## src/rtl/warp_status_ctrl.sv

```systemverilog
// warp_status_ctrl: per-core warp context controller.
// Holds pc/mask/status/age/valid for every warp context, steps each warp
// through launch, issue, long-latency wait, barrier and exit, keeps GTO
// ages and releases the core-wide barrier.
// Optional feature: define WARP_WATCHDOG_EN to build the no-issue watchdog
// that drives hang_detect; without it hang_detect is tied low.
// NUM_WARPS is expected to be a power of two so every id selects a context.
//
// Per-warp state table:
//   state        | meaning
//   WARP_IDLE    | context never launched since reset
//   WARP_READY   | eligible for issue, age counting
//   WARP_WAITING | long-latency op outstanding, waits for writeback
//   WARP_BLOCKED | parked at a barrier until core-wide release
//   WARP_DONE    | exited, context may be relaunched
module warp_status_ctrl #(
   parameter int NUM_WARPS       = 8,
   parameter int AGE_WIDTH       = 8,
   parameter int WATCHDOG_CYCLES = 1024,
   parameter int DATA_WIDTH      = 32,
   parameter int WARP_SIZE       = 32,
   localparam int WARP_ID_WIDTH  = (NUM_WARPS > 1) ? $clog2(NUM_WARPS) : 1
) (
   input  logic                                   clk,
   input  logic                                   rst,
   input  logic                                   launch_valid,
   input  logic [WARP_ID_WIDTH-1:0]               launch_warp_id,
   input  logic [DATA_WIDTH-1:0]                  launch_pc,
   input  logic [WARP_SIZE-1:0]                   launch_mask,
   output logic                                   launch_ready,
   input  logic                                   issue_ack,
   input  logic [WARP_ID_WIDTH-1:0]               issue_warp_id,
   input  logic [DATA_WIDTH-1:0]                  issue_next_pc,
   input  logic                                   issue_is_long,
   input  logic                                   issue_is_barrier,
   input  logic                                   issue_is_exit,
   input  logic                                   wb_valid,
   input  logic [WARP_ID_WIDTH-1:0]               wb_warp_id,
   output logic [NUM_WARPS-1:0][DATA_WIDTH-1:0]   ctx_pc,
   output logic [NUM_WARPS-1:0][WARP_SIZE-1:0]    ctx_mask,
   output logic [NUM_WARPS-1:0][2:0]              ctx_status,
   output logic [NUM_WARPS-1:0][AGE_WIDTH-1:0]    ctx_age,
   output logic [NUM_WARPS-1:0]                   ctx_valid,
   output logic                                   barrier_release,
   output logic                                   proto_err,
   output logic                                   hang_detect
);

   localparam logic [2:0] WARP_IDLE    = 3'd0;
   localparam logic [2:0] WARP_READY   = 3'd1;
   localparam logic [2:0] WARP_WAITING = 3'd2;
   localparam logic [2:0] WARP_BLOCKED = 3'd3;
   localparam logic [2:0] WARP_DONE    = 3'd4;

   logic [NUM_WARPS-1:0][DATA_WIDTH-1:0] r_pc;
   logic [NUM_WARPS-1:0][WARP_SIZE-1:0]  r_mask;
   logic [NUM_WARPS-1:0][2:0]            r_status;
   logic [NUM_WARPS-1:0][AGE_WIDTH-1:0]  r_age;
   logic [NUM_WARPS-1:0]                 r_valid;
   logic                                 r_barrier_release;
   logic                                 r_proto_err;

   logic       w_launch_ok;
   logic       w_issue_ok;
   logic       w_wb_ok;
   logic       w_any_blocked;
   logic       w_all_blocked;
   logic       w_any_active;
   logic       w_release;
   logic [2:0] w_issue_status;

   assign launch_ready = !r_valid[launch_warp_id] || (r_status[launch_warp_id] == WARP_DONE);
   assign w_launch_ok  = launch_valid && launch_ready;
   assign w_issue_ok   = issue_ack && (r_status[issue_warp_id] == WARP_READY);
   assign w_wb_ok      = wb_valid && (r_status[wb_warp_id] == WARP_WAITING);
   assign w_release    = w_any_blocked && w_all_blocked;

   // Barrier condition from registered state: someone blocked and every live warp blocked.
   always_comb begin
      w_any_blocked = 1'b0;
      w_all_blocked = 1'b1;
      w_any_active  = 1'b0;
      for (int w = 0; w < NUM_WARPS; w++) begin
         if (r_valid[w] && (r_status[w] != WARP_DONE)) begin
            w_any_active = 1'b1;
            if (r_status[w] == WARP_BLOCKED)
               w_any_blocked = 1'b1;
            else
               w_all_blocked = 1'b0;
         end
      end
   end

   // Post-issue state by priority: exit, barrier, long-latency, otherwise stay ready.
   always_comb begin
      w_issue_status = WARP_READY;
      if (issue_is_exit)
         w_issue_status = WARP_DONE;
      else if (issue_is_barrier)
         w_issue_status = WARP_BLOCKED;
      else if (issue_is_long)
         w_issue_status = WARP_WAITING;
   end

   // Per-warp context update; launch, issue, wb and release only ever hit distinct warps.
   always_ff @(posedge clk or posedge rst) begin
      if (rst) begin
         r_pc              <= '0;
         r_mask            <= '0;
         r_status          <= '0;
         r_age             <= '0;
         r_valid           <= '0;
         r_barrier_release <= 1'b0;
         r_proto_err       <= 1'b0;
      end else begin
         r_barrier_release <= w_release;
         if ((issue_ack && !w_issue_ok) || (wb_valid && !w_wb_ok))
            r_proto_err <= 1'b1;
         for (int w = 0; w < NUM_WARPS; w++) begin
            if (w_launch_ok && (launch_warp_id == WARP_ID_WIDTH'(w))) begin
               r_status[w] <= WARP_READY;
               r_pc[w]     <= launch_pc;
               r_mask[w]   <= launch_mask;
               r_age[w]    <= '0;
               r_valid[w]  <= 1'b1;
            end else if (w_issue_ok && (issue_warp_id == WARP_ID_WIDTH'(w))) begin
               r_status[w] <= w_issue_status;
               r_pc[w]     <= issue_next_pc;
               r_age[w]    <= '0;
            end else if (w_wb_ok && (wb_warp_id == WARP_ID_WIDTH'(w))) begin
               r_status[w] <= WARP_READY;
            end else if (w_release && (r_status[w] == WARP_BLOCKED)) begin
               r_status[w] <= WARP_READY;
            end else if ((r_status[w] == WARP_READY) && (r_age[w] != {AGE_WIDTH{1'b1}})) begin
               r_age[w] <= r_age[w] + 1'b1;
            end
         end
      end
   end

`ifdef WARP_WATCHDOG_EN
   localparam int WD_WIDTH = $clog2(WATCHDOG_CYCLES + 1);

   logic [WD_WIDTH-1:0] r_wd_cnt;
   logic                r_hang;

   // Count cycles with live warps but no issue; flag a hang once the threshold is reached.
   always_ff @(posedge clk or posedge rst) begin
      if (rst) begin
         r_wd_cnt <= '0;
         r_hang   <= 1'b0;
      end else if (issue_ack || !w_any_active) begin
         r_wd_cnt <= '0;
      end else begin
         if (r_wd_cnt != WD_WIDTH'(WATCHDOG_CYCLES))
            r_wd_cnt <= r_wd_cnt + 1'b1;
         if (r_wd_cnt == WD_WIDTH'(WATCHDOG_CYCLES - 1))
            r_hang <= 1'b1;
      end
   end

   assign hang_detect = r_hang;
`else
   logic w_unused_wd;
   assign w_unused_wd = w_any_active | (WATCHDOG_CYCLES == 0);
   assign hang_detect = 1'b0;
`endif

   assign ctx_pc          = r_pc;
   assign ctx_mask        = r_mask;
   assign ctx_status      = r_status;
   assign ctx_age         = r_age;
   assign ctx_valid       = r_valid;
   assign barrier_release = r_barrier_release;
   assign proto_err       = r_proto_err;

endmodule

```

## config.mk

```make
export PLATFORM = asap7
export DESIGN_NAME = warp_status_ctrl
export DESIGN_NICKNAME = d
export VERILOG_FILES = /design/src/rtl/warp_status_ctrl.sv
export SDC_FILE = /design/constraint.sdc
export NUM_CORES = 1
export LEC_CHECK = 0
export ABC_AREA = 1
export BUFFER_PORTS_ARGS = -buffer_cell BUFx4_ASAP7_75t_R
export CORE_UTILIZATION = 55
export CORNER = BC
export DETAILED_ROUTE_END_ITERATION = 8
export PLACE_DENSITY = 0.8
export RECOVER_POWER = 50
export SLEW_MARGIN = 0
export SYNTH_ARGS = -nofsm -noshare
export SYNTH_HDL_FRONTEND = slang
export SYNTH_SLANG_ARGS = --single-unit
```

## constraint.sdc

```tcl
# times in ps, capacitances in fF
create_clock -name clk -period 1960 [get_ports clk]
set_clock_uncertainty 15 [all_clocks]
set_input_delay 294 -clock clk [delete_from_list [all_inputs] [get_ports clk]]
set_output_delay 294 -clock clk [all_outputs]
set_load 5 [all_outputs]
```

[Yosys cells after proc, flatten, opt, wreduce, memory -nomap -nowiden]
Index checks and enable logic that the tools add are counted.
Operators by class
  add/subtract/negate cells: 8
  $lt $le $gt $ge: 3
  equality and inequality tests: 72
  multiplexer cells: 130
  reductions and logical operators: 94
Operators by type and width (number)
  $mux 32: 16
  $mux 8: 40
  $mux 3: 36
  $ne 3x3->1 const B: 24
  $add 8x1->8 const B: 8
  $ne 8x8->1 const B: 8
  $logic_and 1x1->1: 54
  $eq 3x2->1 const B: 15
  $eq 3x3->1 const B: 13
  $eq 3x1->1 const B: 12
  $mux 1: 32
  $reduce_bool 4->1: 8
  $bmux 3 s3: 3
  $reduce_and 3->1: 8
  $reduce_bool 3->1: 8
  $reduce_bool 2->1: 8
  $lt 3x4->1 const B: 3
  $logic_not 3->1: 3
  $mux 2: 2
  $bmux 1 s3: 1
  $logic_not 1->1: 3
  $logic_or 1x1->1: 2
Word-level totals
  register bits: 610
  word-level logic and storage cells: 349

[Depth between registers and ports, before layout]
Gate-level depths: netlist (run 1).
  depth in word-level cells: 23
  depth in mapped cells: 16

[Worst setup path before layout (run 1)]
Ideal clock, no wire load.
  path kind: input port to output port
  from: in launch_warp_id[0]
  to: out launch_ready
  arrival: 464.4 ps
  required time: 1651.0 ps
  path slack: 1186.6 ps
  stages on the path: 10
  cells stage by stage: BUFx4f NOR2x2 NAND2x1 OAI21x1 NOR2x1 AOI21x1 NOR2x2 BUFx2 BUFx3 BUFx2
On the way
  longest elaborated chain between the ends: 4
  elaborated cells on any way between the ends: 7
  those cells by class: eq/ne (1); mux (4); reduce/logical (2)
Ends and longest elaborated chain
  from (decl): line 27  | input logic [WARP_ID_WIDTH-1:0] launch_warp_id,
  $bmux 3 s3 / $bmux 1 s3 (equally long branches): line 72  | assign launch_ready = !r_valid[launch_warp_id] || (r_status[launch_warp_id] == WARP_DONE);
  $mux 3 (implied by the code) / $mux 1 (equally long branches): line 72
  $eq 3x3->1 / $logic_not 1->1 (equally long branches): line 72
  $logic_or 1x1->1 (*): line 72
  to (decl): line 30  | output logic launch_ready,
Mark *: on every way between the ends. The rest lies on a longest branch, timed or not. The select of a mux whose other input is x is not followed.

[Final worst setup path (run 1)]
  from: in launch_warp_id[0]
  to: reg r_pc (netlist bit ctx_pc[86])
On the way
  longest elaborated chain between the ends: 7
  elaborated cells on any way between the ends: 12
  those cells by class: eq/ne (2); mux (5); reduce/logical (5)
Ends and longest elaborated chain
  $bmux 3 s3 / $bmux 1 s3 (equally long branches): line 72
  $mux 3 (implied by the code) / $mux 1 (equally long branches): line 72
  $eq 3x3->1 / $logic_not 1->1 (equally long branches): line 72
  $logic_or 1x1->1: line 72
  $logic_and 1x1->1: line 73  | assign w_launch_ok = launch_valid && launch_ready;
  $logic_and 1x1->1 (*): line 120  | if (w_launch_ok && (launch_warp_id == WARP_ID_WIDTH'(w))) begin
  $mux 32 / $reduce_bool 2->1 (equally long branches)
  to (signal, indexed assignment): line 122  | r_pc[w] <= launch_pc;
  to (signal, indexed assignment): line 128  | r_pc[w] <= issue_next_pc;
  to (decl): line 55  | logic [NUM_WARPS-1:0][DATA_WIDTH-1:0] r_pc;
Marks and branches as above.
A chain may end at the register's enable or synchronous reset.

==> impl_metrics.json, run 1 <==
{
  "io_buffers": 723,
  "instances_no_fill": 5391,
  "synthCells": 3887,
  "layout.nets": 5202,
  "finalPower_mw": 2.198,
  "fin_crit_sh_pct": 43.90,
  "layout-drive-gt1-share_pct": 17.74,
  "yosysSeqAreaShare_pct": 46.27,
  "vias": 38102,
  "clkTransAtPathRegs_ps": 16,
  "worstSetupEndpointType": "flop",
  "h-tree-depth": 2,
  "synth-seq-cells": 610,
  "reg2regPathDepth": 12,
  "dieArea_sq_um": 1033,
  "worstPathRequired_ps": 1997,
  "grt_overflow": 0,
  "grtUsageTotal_pct": 16.09,
  "leakagePower_nw": 293.8,
  "regArea_sq_um": 231.2,
  "setup_viol": 0,
  "power_density_nw_per_um2": 3606,
  "fin_crit_ps": 860.5,
  "vias_per_cell": 7.068,
  "hold_ws_ps": 22.62,
  "setup_tns_ps": 0,
  "async_flop_share_pct": 100.0,
  "grt_first_pass_wirelength_um": 20480,
  "ff2ff_setup_slack_ps": 1296,
  "r2r_start": "ctx_status[15]",
  "dp_hpwl_um": 10760,
  "post-route-util_pct": 67.64,
  "io_pins": 725,
  "cts.sinks": 610,
  "dp.cells": 5327,
  "synth_cell_types": 31,
  "min-delay-start": "ctx_valid[0]",
  "cts_setup_buffers": 0,
  "fmax_mhz": 1162,
  "cp.arrival_ps": 898,
  "start_util_pct": 55.44,
  "post_drt_wl_per_cell_um": 2.633,
  "cp-start-kind": "input port",
  "rows": 111,
  "clockBufferDepth": 3,
  "drt_pass1_iterations": 4,
  "ir_drop_mv": 1.057,
  "status": "finished, violations left",
  "cts_tree": "built",
  "netlist_area_sq_um": 499.7,
  "core_area_sq_um": 901.4,
  "slew_violations": 44,
  "syn_area_per_cell_sq_um": 0.1286,
  "min_path_type": "reg2reg",
  "hold_depth": 1,
  "fillers": 4956,
  "clk_latency_ps": 74,
  "yosysWarnings": 1,
  "ant_nets": 0,
  "hold_buffers": 0,
  "grt_pass1_vias": 33105,
  "violations": "slew limit",
  "antenna_cells": 0,
  "multi_input_area_sq_um": 218.7,
  "path_class": "in2reg",
  "drc_errors": 0,
  "post_cts_resized": 0,
  "fp.dieH_um": 32.14,
  "max-slew-margin-rel_pct": -6.396,
  "crit_path_max_fanout": 45,
  "area_delta_synth_final_pct": 22.00,
  "ys.flop_type": "DFFASRHQNx1",
  "tightest_slew_ps": 340.5,
  "die_w_um": 32.14,
  "dr.first_iter.drc_count": 873,
  "grt_start_max_net_pins": 120,
  "totalWireLength_um": 14200,
  "hold_end": "ctx_valid[0]",
  "grt_setup_unrepaired": "false",
  "clk_root_buffer_cell": "BUFx8",
  "numCtsBuffers": 34,
  "cap_violations": 0,
  "place_congestion": 0.6132,
  "rr_endpoint": "ctx_pc[86]",
  "finalHoldViolCount": 0
}
==> metal layers <==
metal	wire (um)	share of wire [%]	up-vias	GRT usage (%)
M3	6489	46	3187	30.24
M2	4693	33	20828	38.71
M6	7	0.049	0	0
M7	0	0	-	0
M4	2229	16	602	5.941
M1	-	-	13473	-
M5	777	5.5	12	5.047
==> cells in the final DEF, fill, tap and decap left out, drive strengths merged <==
| master | count |
|---|---|
| NOR2 | 858 |
| BUF | 803 |
| INV | 797 |
| DFFASRHQN | 610 |
| TIEHI | 610 |
| NAND2 | 516 |
| AO21 | 285 |
| OAI21 | 211 |
| AOI21 | 139 |
| AND4 | 97 |
| AND3 | 72 |
| AND2 | 27 |
| XOR2 | 23 |
| NOR3 | 15 |
| NAND3 | 15 |
| OA21 | 8 |
| AOI22 | 6 |
| OR4 | 5 |
| OR5 | 4 |
| AOI211 | 4 |
| OR3 | 3 |
| OR2 | 3 |
| AND5 | 1 |
| TIELO | 1 |
==> flip-flops by register name, summed over array words and instances (netlist names) <==
name and cells:
proto_err 1, ctx_status 24, ctx_age 64, ctx_valid 8
ctx_mask 256, ctx_pc 256, barrier_release 1
==> per-stage QoR <==
stage / instance area, sq um / setup slack [ps]
after floorplan: 526.4 / 474.5
after global placement: 595.9 / 1058
after detailed placement: 595.9 / 1057
after CTS: 609.2 / 1115
after global routing: 609.7 / 1084
final: 609.7 / 1100
==> where the power goes <==
group,switching [mW],internal (mW),total (mW)
clock network,0.172,0.177,0.348
logic,0.679,0.452,1.13
registers,0.0822,0.637,0.719
total,0.933,1.27,2.20
==> cells in the mapped netlist, types with 27 or more instances <==
library cell | n | area [sq um]
NAND2x1 | 514 | 44.96
BUFx3 | 33 | 2.887
AOI21x1 | 139 | 16.21
AND4x1 | 97 | 9.900
AND2x2 | 27 | 2.362
AO21x1 | 285 | 24.93
NOR2x1 | 847 | 74.10
INVx1 | 776 | 33.94
DFFASRHQNx1 | 610 | 231.2
AND3x1 | 72 | 6.299
OAI21x1 | 211 | 24.61
BUFx2 | 143 | 10.42
==> kinds of logic (layout without fill, tap and decap cells) <==
logic type      after synthesis  count (layout)  synth area share [%]
simple gates               1616            1616                 29.20
buf+inv                     983            1600                 10.13
compound gates              653             653                 13.64
flops                       610             610                 46.27
xor+xnor                     23              23                0.7381
other cells                   2             611               0.01750
==> final cells by class <==
cell class,instances,share of cell area (%)
timing repair buffer,753,12.64
sequential,610,37.93
inverter,787,5.679
multi-input combinational,2292,35.87
clock buffer,50,2.021
tie,611,4.383
clock inverter,10,0.1483
tap,278,1.330
==> worst max path at each step <==
| stage | from | endpoint | cells after the start | slack (ps) |
|---|---|---|---|---|
| floorplan | rst | barrier_release | 1 | 474 |
| global placement | launch_warp_id[0] | ctx_pc[89] | 14 | 1058 |
| detailed placement | launch_warp_id[0] | ctx_pc[90] | 14 | 1057 |
| CTS | launch_warp_id[0] | launch_ready | 9 | 1115 |
| global route | launch_warp_id[0] | ctx_pc[85] | 14 | 1084 |
| finish | launch_warp_id[0] | ctx_pc[86] | 14 | 1100 |
==> critical path, stage by stage <==
cell     delay [ps]
BUFx4            25
INVx2            17
NOR2x1           23
NAND2x1          11
NAND2x1          10
NOR2x1           11
AOI21x1          12
NOR2x2           56
NAND2x2          77
NOR2x2           85
NOR2x2          119
BUFx3            49
NAND2x1          16
OAI21x1           8
No activity file was read; power rests on OpenSTA's default activity.
==> run 2: changes to the inputs <==
--- a/config.mk
+++ b/config.mk
@@ -7,10 +7,10 @@
 export LEC_CHECK = 0
 export ABC_AREA = 1
 export BUFFER_PORTS_ARGS = -buffer_cell BUFx4_ASAP7_75t_R
-export CORE_UTILIZATION = 55
+export CORE_UTILIZATION = 52
 export CORNER = BC
 export DETAILED_ROUTE_END_ITERATION = 8
-export PLACE_DENSITY = 0.8
+export PLACE_DENSITY = 0.79
 export RECOVER_POWER = 50
 export SLEW_MARGIN = 0
 export SYNTH_ARGS = -nofsm -noshare
==> constraint.sdc (replaced) <==
# times in ps, capacitances in fF
create_clock -name clk -period 770 [get_ports clk]
set_clock_uncertainty 15 [all_clocks]
set_input_delay 115.5 -clock clk [delete_from_list [all_inputs] [get_ports clk]]
set_output_delay 115.5 -clock clk [all_outputs]
set_load 5 [all_outputs]
==> run 2 against run 1 <==
Compared with the run above: the flow finishes with violations (capacitance limit, slew limit); sequential share of layout area decreased by 0.10 points; power increased to 2.6 times the previous value; register-to-register slack got worse by 1100 ps; clock power increased to 2.6 times the previous value; non-clock buffer count increased by 3; final area increased by 0.27%; global-route usage decreased by 0.61 points; die area increased by 5.4%; combinational power increased to 2.5 times the previous value; cell count increased by 0.19%; critical path depth decreased by 10; critical path type is now in2async; largest power group unchanged.
==> impl_metrics.json, run 2 (same netlist as run 1, synthesis figures left out) <==
{
  "status": "finished, violations left",
  "violations": "capacitance limit, slew limit",
  "antenna_cells": 0,
  "die_w_um": 33,
  "start_util_pct": 52.47,
  "clockBufferDepth": 3,
  "hold_buffers": 0,
  "cts.sinks": 610,
  "placed_area_sq_um": 597.3,
  "rows": 114,
  "vias": 38249,
  "path_class": "in2async",
  "dieArea_sq_um": 1089,
  "dp_hpwl_um": 10860,
  "cts_tree": "built",
  "crit_path_max_fanout": 111,
  "routed-wl-m3_um": 6634,
  "ir_drop_mv": 4.368,
  "finalHoldViolCount": 0,
  "clockPowerShare_pct": 16.3,
  "grt_overflow": 0,
  "p_seq_share_pct": 32.6,
  "setup_viol": 0,
  "worstSetupEndpointType": "async pin",
  "layout.nets": 5206,
  "power_switching_mw": 2.383,
  "layout_commonest_cell": "NOR2x1",
  "post_drt_wl_per_cell_um": 2.661,
  "hold_ws_ps": 23.15,
  "fin_area_sq_um": 611.4,
  "numCtsBuffers": 35,
  "p_int_mw": 3.241,
  "cts_setup_buffers": 0,
  "max-slew-margin-rel_pct": -140.8,
  "fillers": 5208,
  "post-route-util_pct": 64.19,
  "leakagePower_nw": 294.6,
  "grt_start_max_net_pins": 112,
  "power_density_nw_per_um2": 9199,
  "clk_root_buffer_cell": "BUFx8",
  "fin_crit_ps": 626.6,
  "post_cts_resized": 0,
  "drt_pass1_iterations": 4,
  "vias_per_cell": 7.082,
  "final_cell_mix": "NOR2x1 (842), INVx1 (776), BUFx4 (722), DFFASRHQNx1 (610), TIEHIx1 (610)",
  "area_delta_synth_final_pct": 22.33,
  "cp-start-kind": "input port",
  "p_comb_share_pct": 51.1,
  "finalPower_mw": 5.624,
  "place_congestion": 0.6239,
  "multi_input_area_sq_um": 218.7,
  "route.m4.wl_um": 2271,
  "slew_violations": 170,
  "regArea_sq_um": 231.2,
  "setup_tns_ps": 0,
  "tightest_slew_ps": 770.5,
  "fp.dieH_um": 33,
  "dr.first_iter.drc_count": 790,
  "min_path_type": "reg2reg",
  "wl_m2_um": 4618,
  "worstPathRequired_ps": 848,
  "cap_violations": 1,
  "ant_nets": 0,
  "drc_errors": 0,
  "grtUsageTotal_pct": 15.48,
  "io_buffers": 723,
  "switching_share_pct": 42.37,
  "fin_crit_sh_pct": 81.38,
  "io_pins": 725,
  "cp.arrival_ps": 705,
  "clk_latency_ps": 76,
  "core_area_sq_um": 952.4,
  "totalWireLength_um": 14370,
  "grt_pass1_vias": 33533,
  "grt_first_pass_wirelength_um": 20610,
  "fmax_mhz": 1596,
  "clkTransAtPathRegs_ps": 16,
  "grt_setup_unrepaired": "false",
  "layout-drive-gt1-share_pct": 17.79,
  "h-tree-depth": 2
}
## run 2: area by class of cell
class / count / share of cell area, %
Tap cell: 286 / 1.364
Clock buffer: 48 / 2.051
Tie cell: 611 / 4.371
Inverter: 787 / 5.666
Multi-Input combinational cell: 2292 / 35.78
Timing Repair Buffer: 756 / 12.63
Sequential cell: 610 / 37.82
Clock inverter: 11 / 0.3148
## run 2: final timing paths
check                                       start      endpoint  slack [ps]  cells after the start
worst min-delay path                 ctx_valid[0]  ctx_valid[0]          23                      1
worst max-delay path                          rst   ctx_mask[0]         143                      4
worst min register to register       ctx_valid[0]  ctx_valid[0]          23                      1
min in group asynchronous                     rst  ctx_mask[53]         183                      2
worst max register to register     ctx_status[14]    ctx_pc[46]         240                     12
max in group clk                launch_warp_id[0]  launch_ready         207                     10
## run 2: per-layer routing
| metal | vias to the layer above | global-route usage (%) |
|---|---|---|
| M7 | - | 0 |
| M3 | 3317 | 29.66 |
| M2 | 20814 | 36.26 |
| M1 | 13479 | - |
| M6 | 0 | 0 |
| M4 | 637 | 6.074 |
| M5 | 2 | 4.820 |
## run 2: stage by stage
stage / cells / worst slack, ps
6_report: 5401 / 143.4
5_1_grt: 5401 / 144.5
4_1_cts: 5401 / 223.4
3_5_place_dp: 5342 / 163.8
3_3_place_gp: 5342 / 169.1
2_1_floorplan: 4496 / 52.68
## run 2: worst max-delay path, cell delays in order
cell    delay, ps
BUFx4          16
INVx1         244
BUFx2         130
BUFx6f         47
## run 2: power by group through the flow
stage	sequential [mW]	combinational (mW)	clock, mW
floorplan	1.83	1.93	0
global placement	1.85	2.85	0
detailed placement	1.85	2.87	0
CTS	1.83	2.88	0.919
global route	1.85	2.97	0.954
finish	1.83	2.87	0.918
==> run 3: changes to the inputs <==
==> constraint.sdc (replaced) <==
# times in ps, capacitances in fF
create_clock -name clk -period 570 [get_ports clk]
set_clock_uncertainty 15 [all_clocks]
set_input_delay 85.5 -clock clk [delete_from_list [all_inputs] [get_ports clk]]
set_output_delay 85.5 -clock clk [all_outputs]
set_load 5 [all_outputs]
==> run 3 against run 2 <==
Compared with the run above: the flow finishes with violations (slew limit); hold slack worse by 8.6 ps; critical path depth stayed put; via count is 0.57% higher; global-route usage hardly changed; clock power is 32% higher; combinational power is 35% higher; die area stayed put; critical path type unchanged; largest cell class unchanged.
==> impl_metrics.json, run 3 (same netlist as run 1, synthesis figures left out) <==
{
  "status": "finished, violations left",
  "violations": "slew limit",
  "dieArea_sq_um": 1089,
  "fin_crit_sh_pct": 92.96,
  "area_delta_synth_final_pct": 22.64,
  "grt_setup_unrepaired": "false",
  "slowest_delay_ps": 108,
  "totalWireLength_um": 14380,
  "layout-drive-gt1-share_pct": 18.13,
  "slew_violations": 147,
  "ir_drop_mv": 4.675,
  "p_comb_share_pct": 51.3,
  "hold_buffers": 0,
  "p_int_mw": 4.355,
  "drc_errors": 0,
  "fin_crit_ps": 529.8,
  "finalHoldViolCount": 0,
  "grt_pass1_vias": 33580,
  "layout.nets": 5225,
  "cts_setup_buffers": 0,
  "vias": 38466,
  "grtUsageTotal_pct": 15.48,
  "grt_start_max_net_pins": 126,
  "hold_ws_ps": 14.54,
  "crit_slowest_cell": "BUFx2",
  "clkTransAtPathRegs_ps": 21,
  "grt_first_pass_wirelength_um": 20660,
  "min_path_type": "in2reg",
  "drt_pass1_iterations": 4,
  "crit_chain": "BUFx4, INVx1, BUFx2, BUFx2",
  "cts.sinks": 610,
  "worstSetupEndpointType": "async pin",
  "grt_overflow": 0,
  "routed-wl-m3_um": 6570,
  "fp.dieH_um": 33,
  "crit_path_max_fanout": 85,
  "h-tree-depth": 2,
  "final_cell_mix": "NOR2x1 (842), INVx1 (776), BUFx4 (723), DFFASRHQNx1 (610), TIEHIx1 (610)",
  "post_drt_wl_per_cell_um": 2.652,
  "route.m4.wl_um": 2251,
  "layout_commonest_cell": "NOR2x1",
  "cts_tree": "built",
  "start_util_pct": 52.47,
  "path_common_cell": "BUFx2",
  "ant_nets": 0,
  "rows": 114,
  "clockBufferDepth": 3,
  "die_w_um": 33,
  "io_pins": 725,
  "io_buffers": 723,
  "setup_viol": 0,
  "switching_share_pct": 42.42,
  "p_seq_share_pct": 32.7,
  "clk_root_buffer_cell": "BUFx8",
  "post-route-util_pct": 64.35,
  "worstPathRequired_ps": 649,
  "clockPowerShare_pct": 16.0,
  "path_class": "in2async",
  "post_cts_resized": 0,
  "antenna_cells": 0,
  "dp_hpwl_um": 10980,
  "place_congestion": 0.6091,
  "cp.arrival_ps": 609,
  "power_density_nw_per_um2": 12340,
  "wl_m2_um": 4732,
  "leakagePower_nw": 297.9,
  "clk_latency_ps": 72,
  "setup_tns_ps": 0,
  "core_area_sq_um": 952.4,
  "tightest_slew_ps": 381.6,
  "power_switching_mw": 3.208,
  "fmax_mhz": 1887,
  "vias_per_cell": 7.094,
  "dr.first_iter.drc_count": 804,
  "cp-start-kind": "input port",
  "cap_violations": 0,
  "numCtsBuffers": 34,
  "max-slew-margin-rel_pct": -19.26
}
run 3: cell types whose count changed in the layout (fill, tap and decap cells not counted):
cell / previous run / this run
INVx3: 6 / 8
BUFx3: 17 / 24
BUFx8: 11 / 9
CKINVDCx11: 1 / 0
BUFx2: 10 / 14
BUFx6f: 11 / 20
INVx5: 2 / 5
BUFx4: 722 / 723
INVx8: 3 / 1
INVx4: 1 / 2
CKINVDCx5p33: 1 / 0
run 3: final timing paths:
check | startpoint | end | slack [ps] | cells past startpoint
setup reg to reg | ctx_status[17] | ctx_pc[205] | 107 | 10
min in group asynchronous | rst | ctx_mask[85] | 71 | 2
setup / recovery | rst | ctx_pc[120] | 40 | 4
hold reg to reg | ctx_valid[3] | ctx_valid[3] | 23 | 1
hold / removal | launch_mask[23] | ctx_mask[247] | 15 | 2
max in group clk | ctx_status[18] | launch_ready | 76 | 8
run 3: layer usage:
layer | global-route usage (%) | share of wire (%) | vias up
M3 | 29.54 | 46 | 3376
M4 | 5.777 | 16 | 650
M2 | 36.85 | 33 | 20907
M7 | 0 | 0 | -
M5 | 4.665 | 5.7 | 8
M1 | - | - | 13519
M6 | 0 | 0 | 6
run 3: power groups by stage:
stage | Clock, mW | Combinational, mW | Sequential, mW
2_1_floorplan | 0 | 2.61 | 2.46
3_3_place_gp | 0 | 3.86 | 2.49
6_report | 1.21 | 3.88 | 2.47
3_5_place_dp | 0 | 3.87 | 2.50
4_1_cts | 1.22 | 3.89 | 2.47
5_1_grt | 1.26 | 4.01 | 2.50
run 3: final cells by class:
type	instances	area, sq um
Fill cell	5206	339.5
Multi-Input combinational cell	2292	218.7
Inverter	787	34.64
Clock inverter	13	1.473
Timing Repair Buffer	776	79.46
Tie cell	611	26.73
Sequential cell	610	231.2
Clock buffer	47	12.26
Tap cell	286	8.340
run 3: worst max-delay path: cells and delay by family:
family | cells | cell delay [ps]
buf+inv | 4 | 333
run 3: per-stage QoR:
step / worst slack [ps] / instance area (sq um) / total power [mW] / instances
global placement: 63.27 / 599.6 / 6.347 / 5361
finish: 40.15 / 612.9 / 7.564 / 5422
floorplan: 81.69 / 526.4 / 5.077 / 4496
CTS: 113.6 / 613.3 / 7.574 / 5421
detailed placement: 56.10 / 599.6 / 6.375 / 5361
global route: 52.65 / 612.9 / 7.766 / 5422
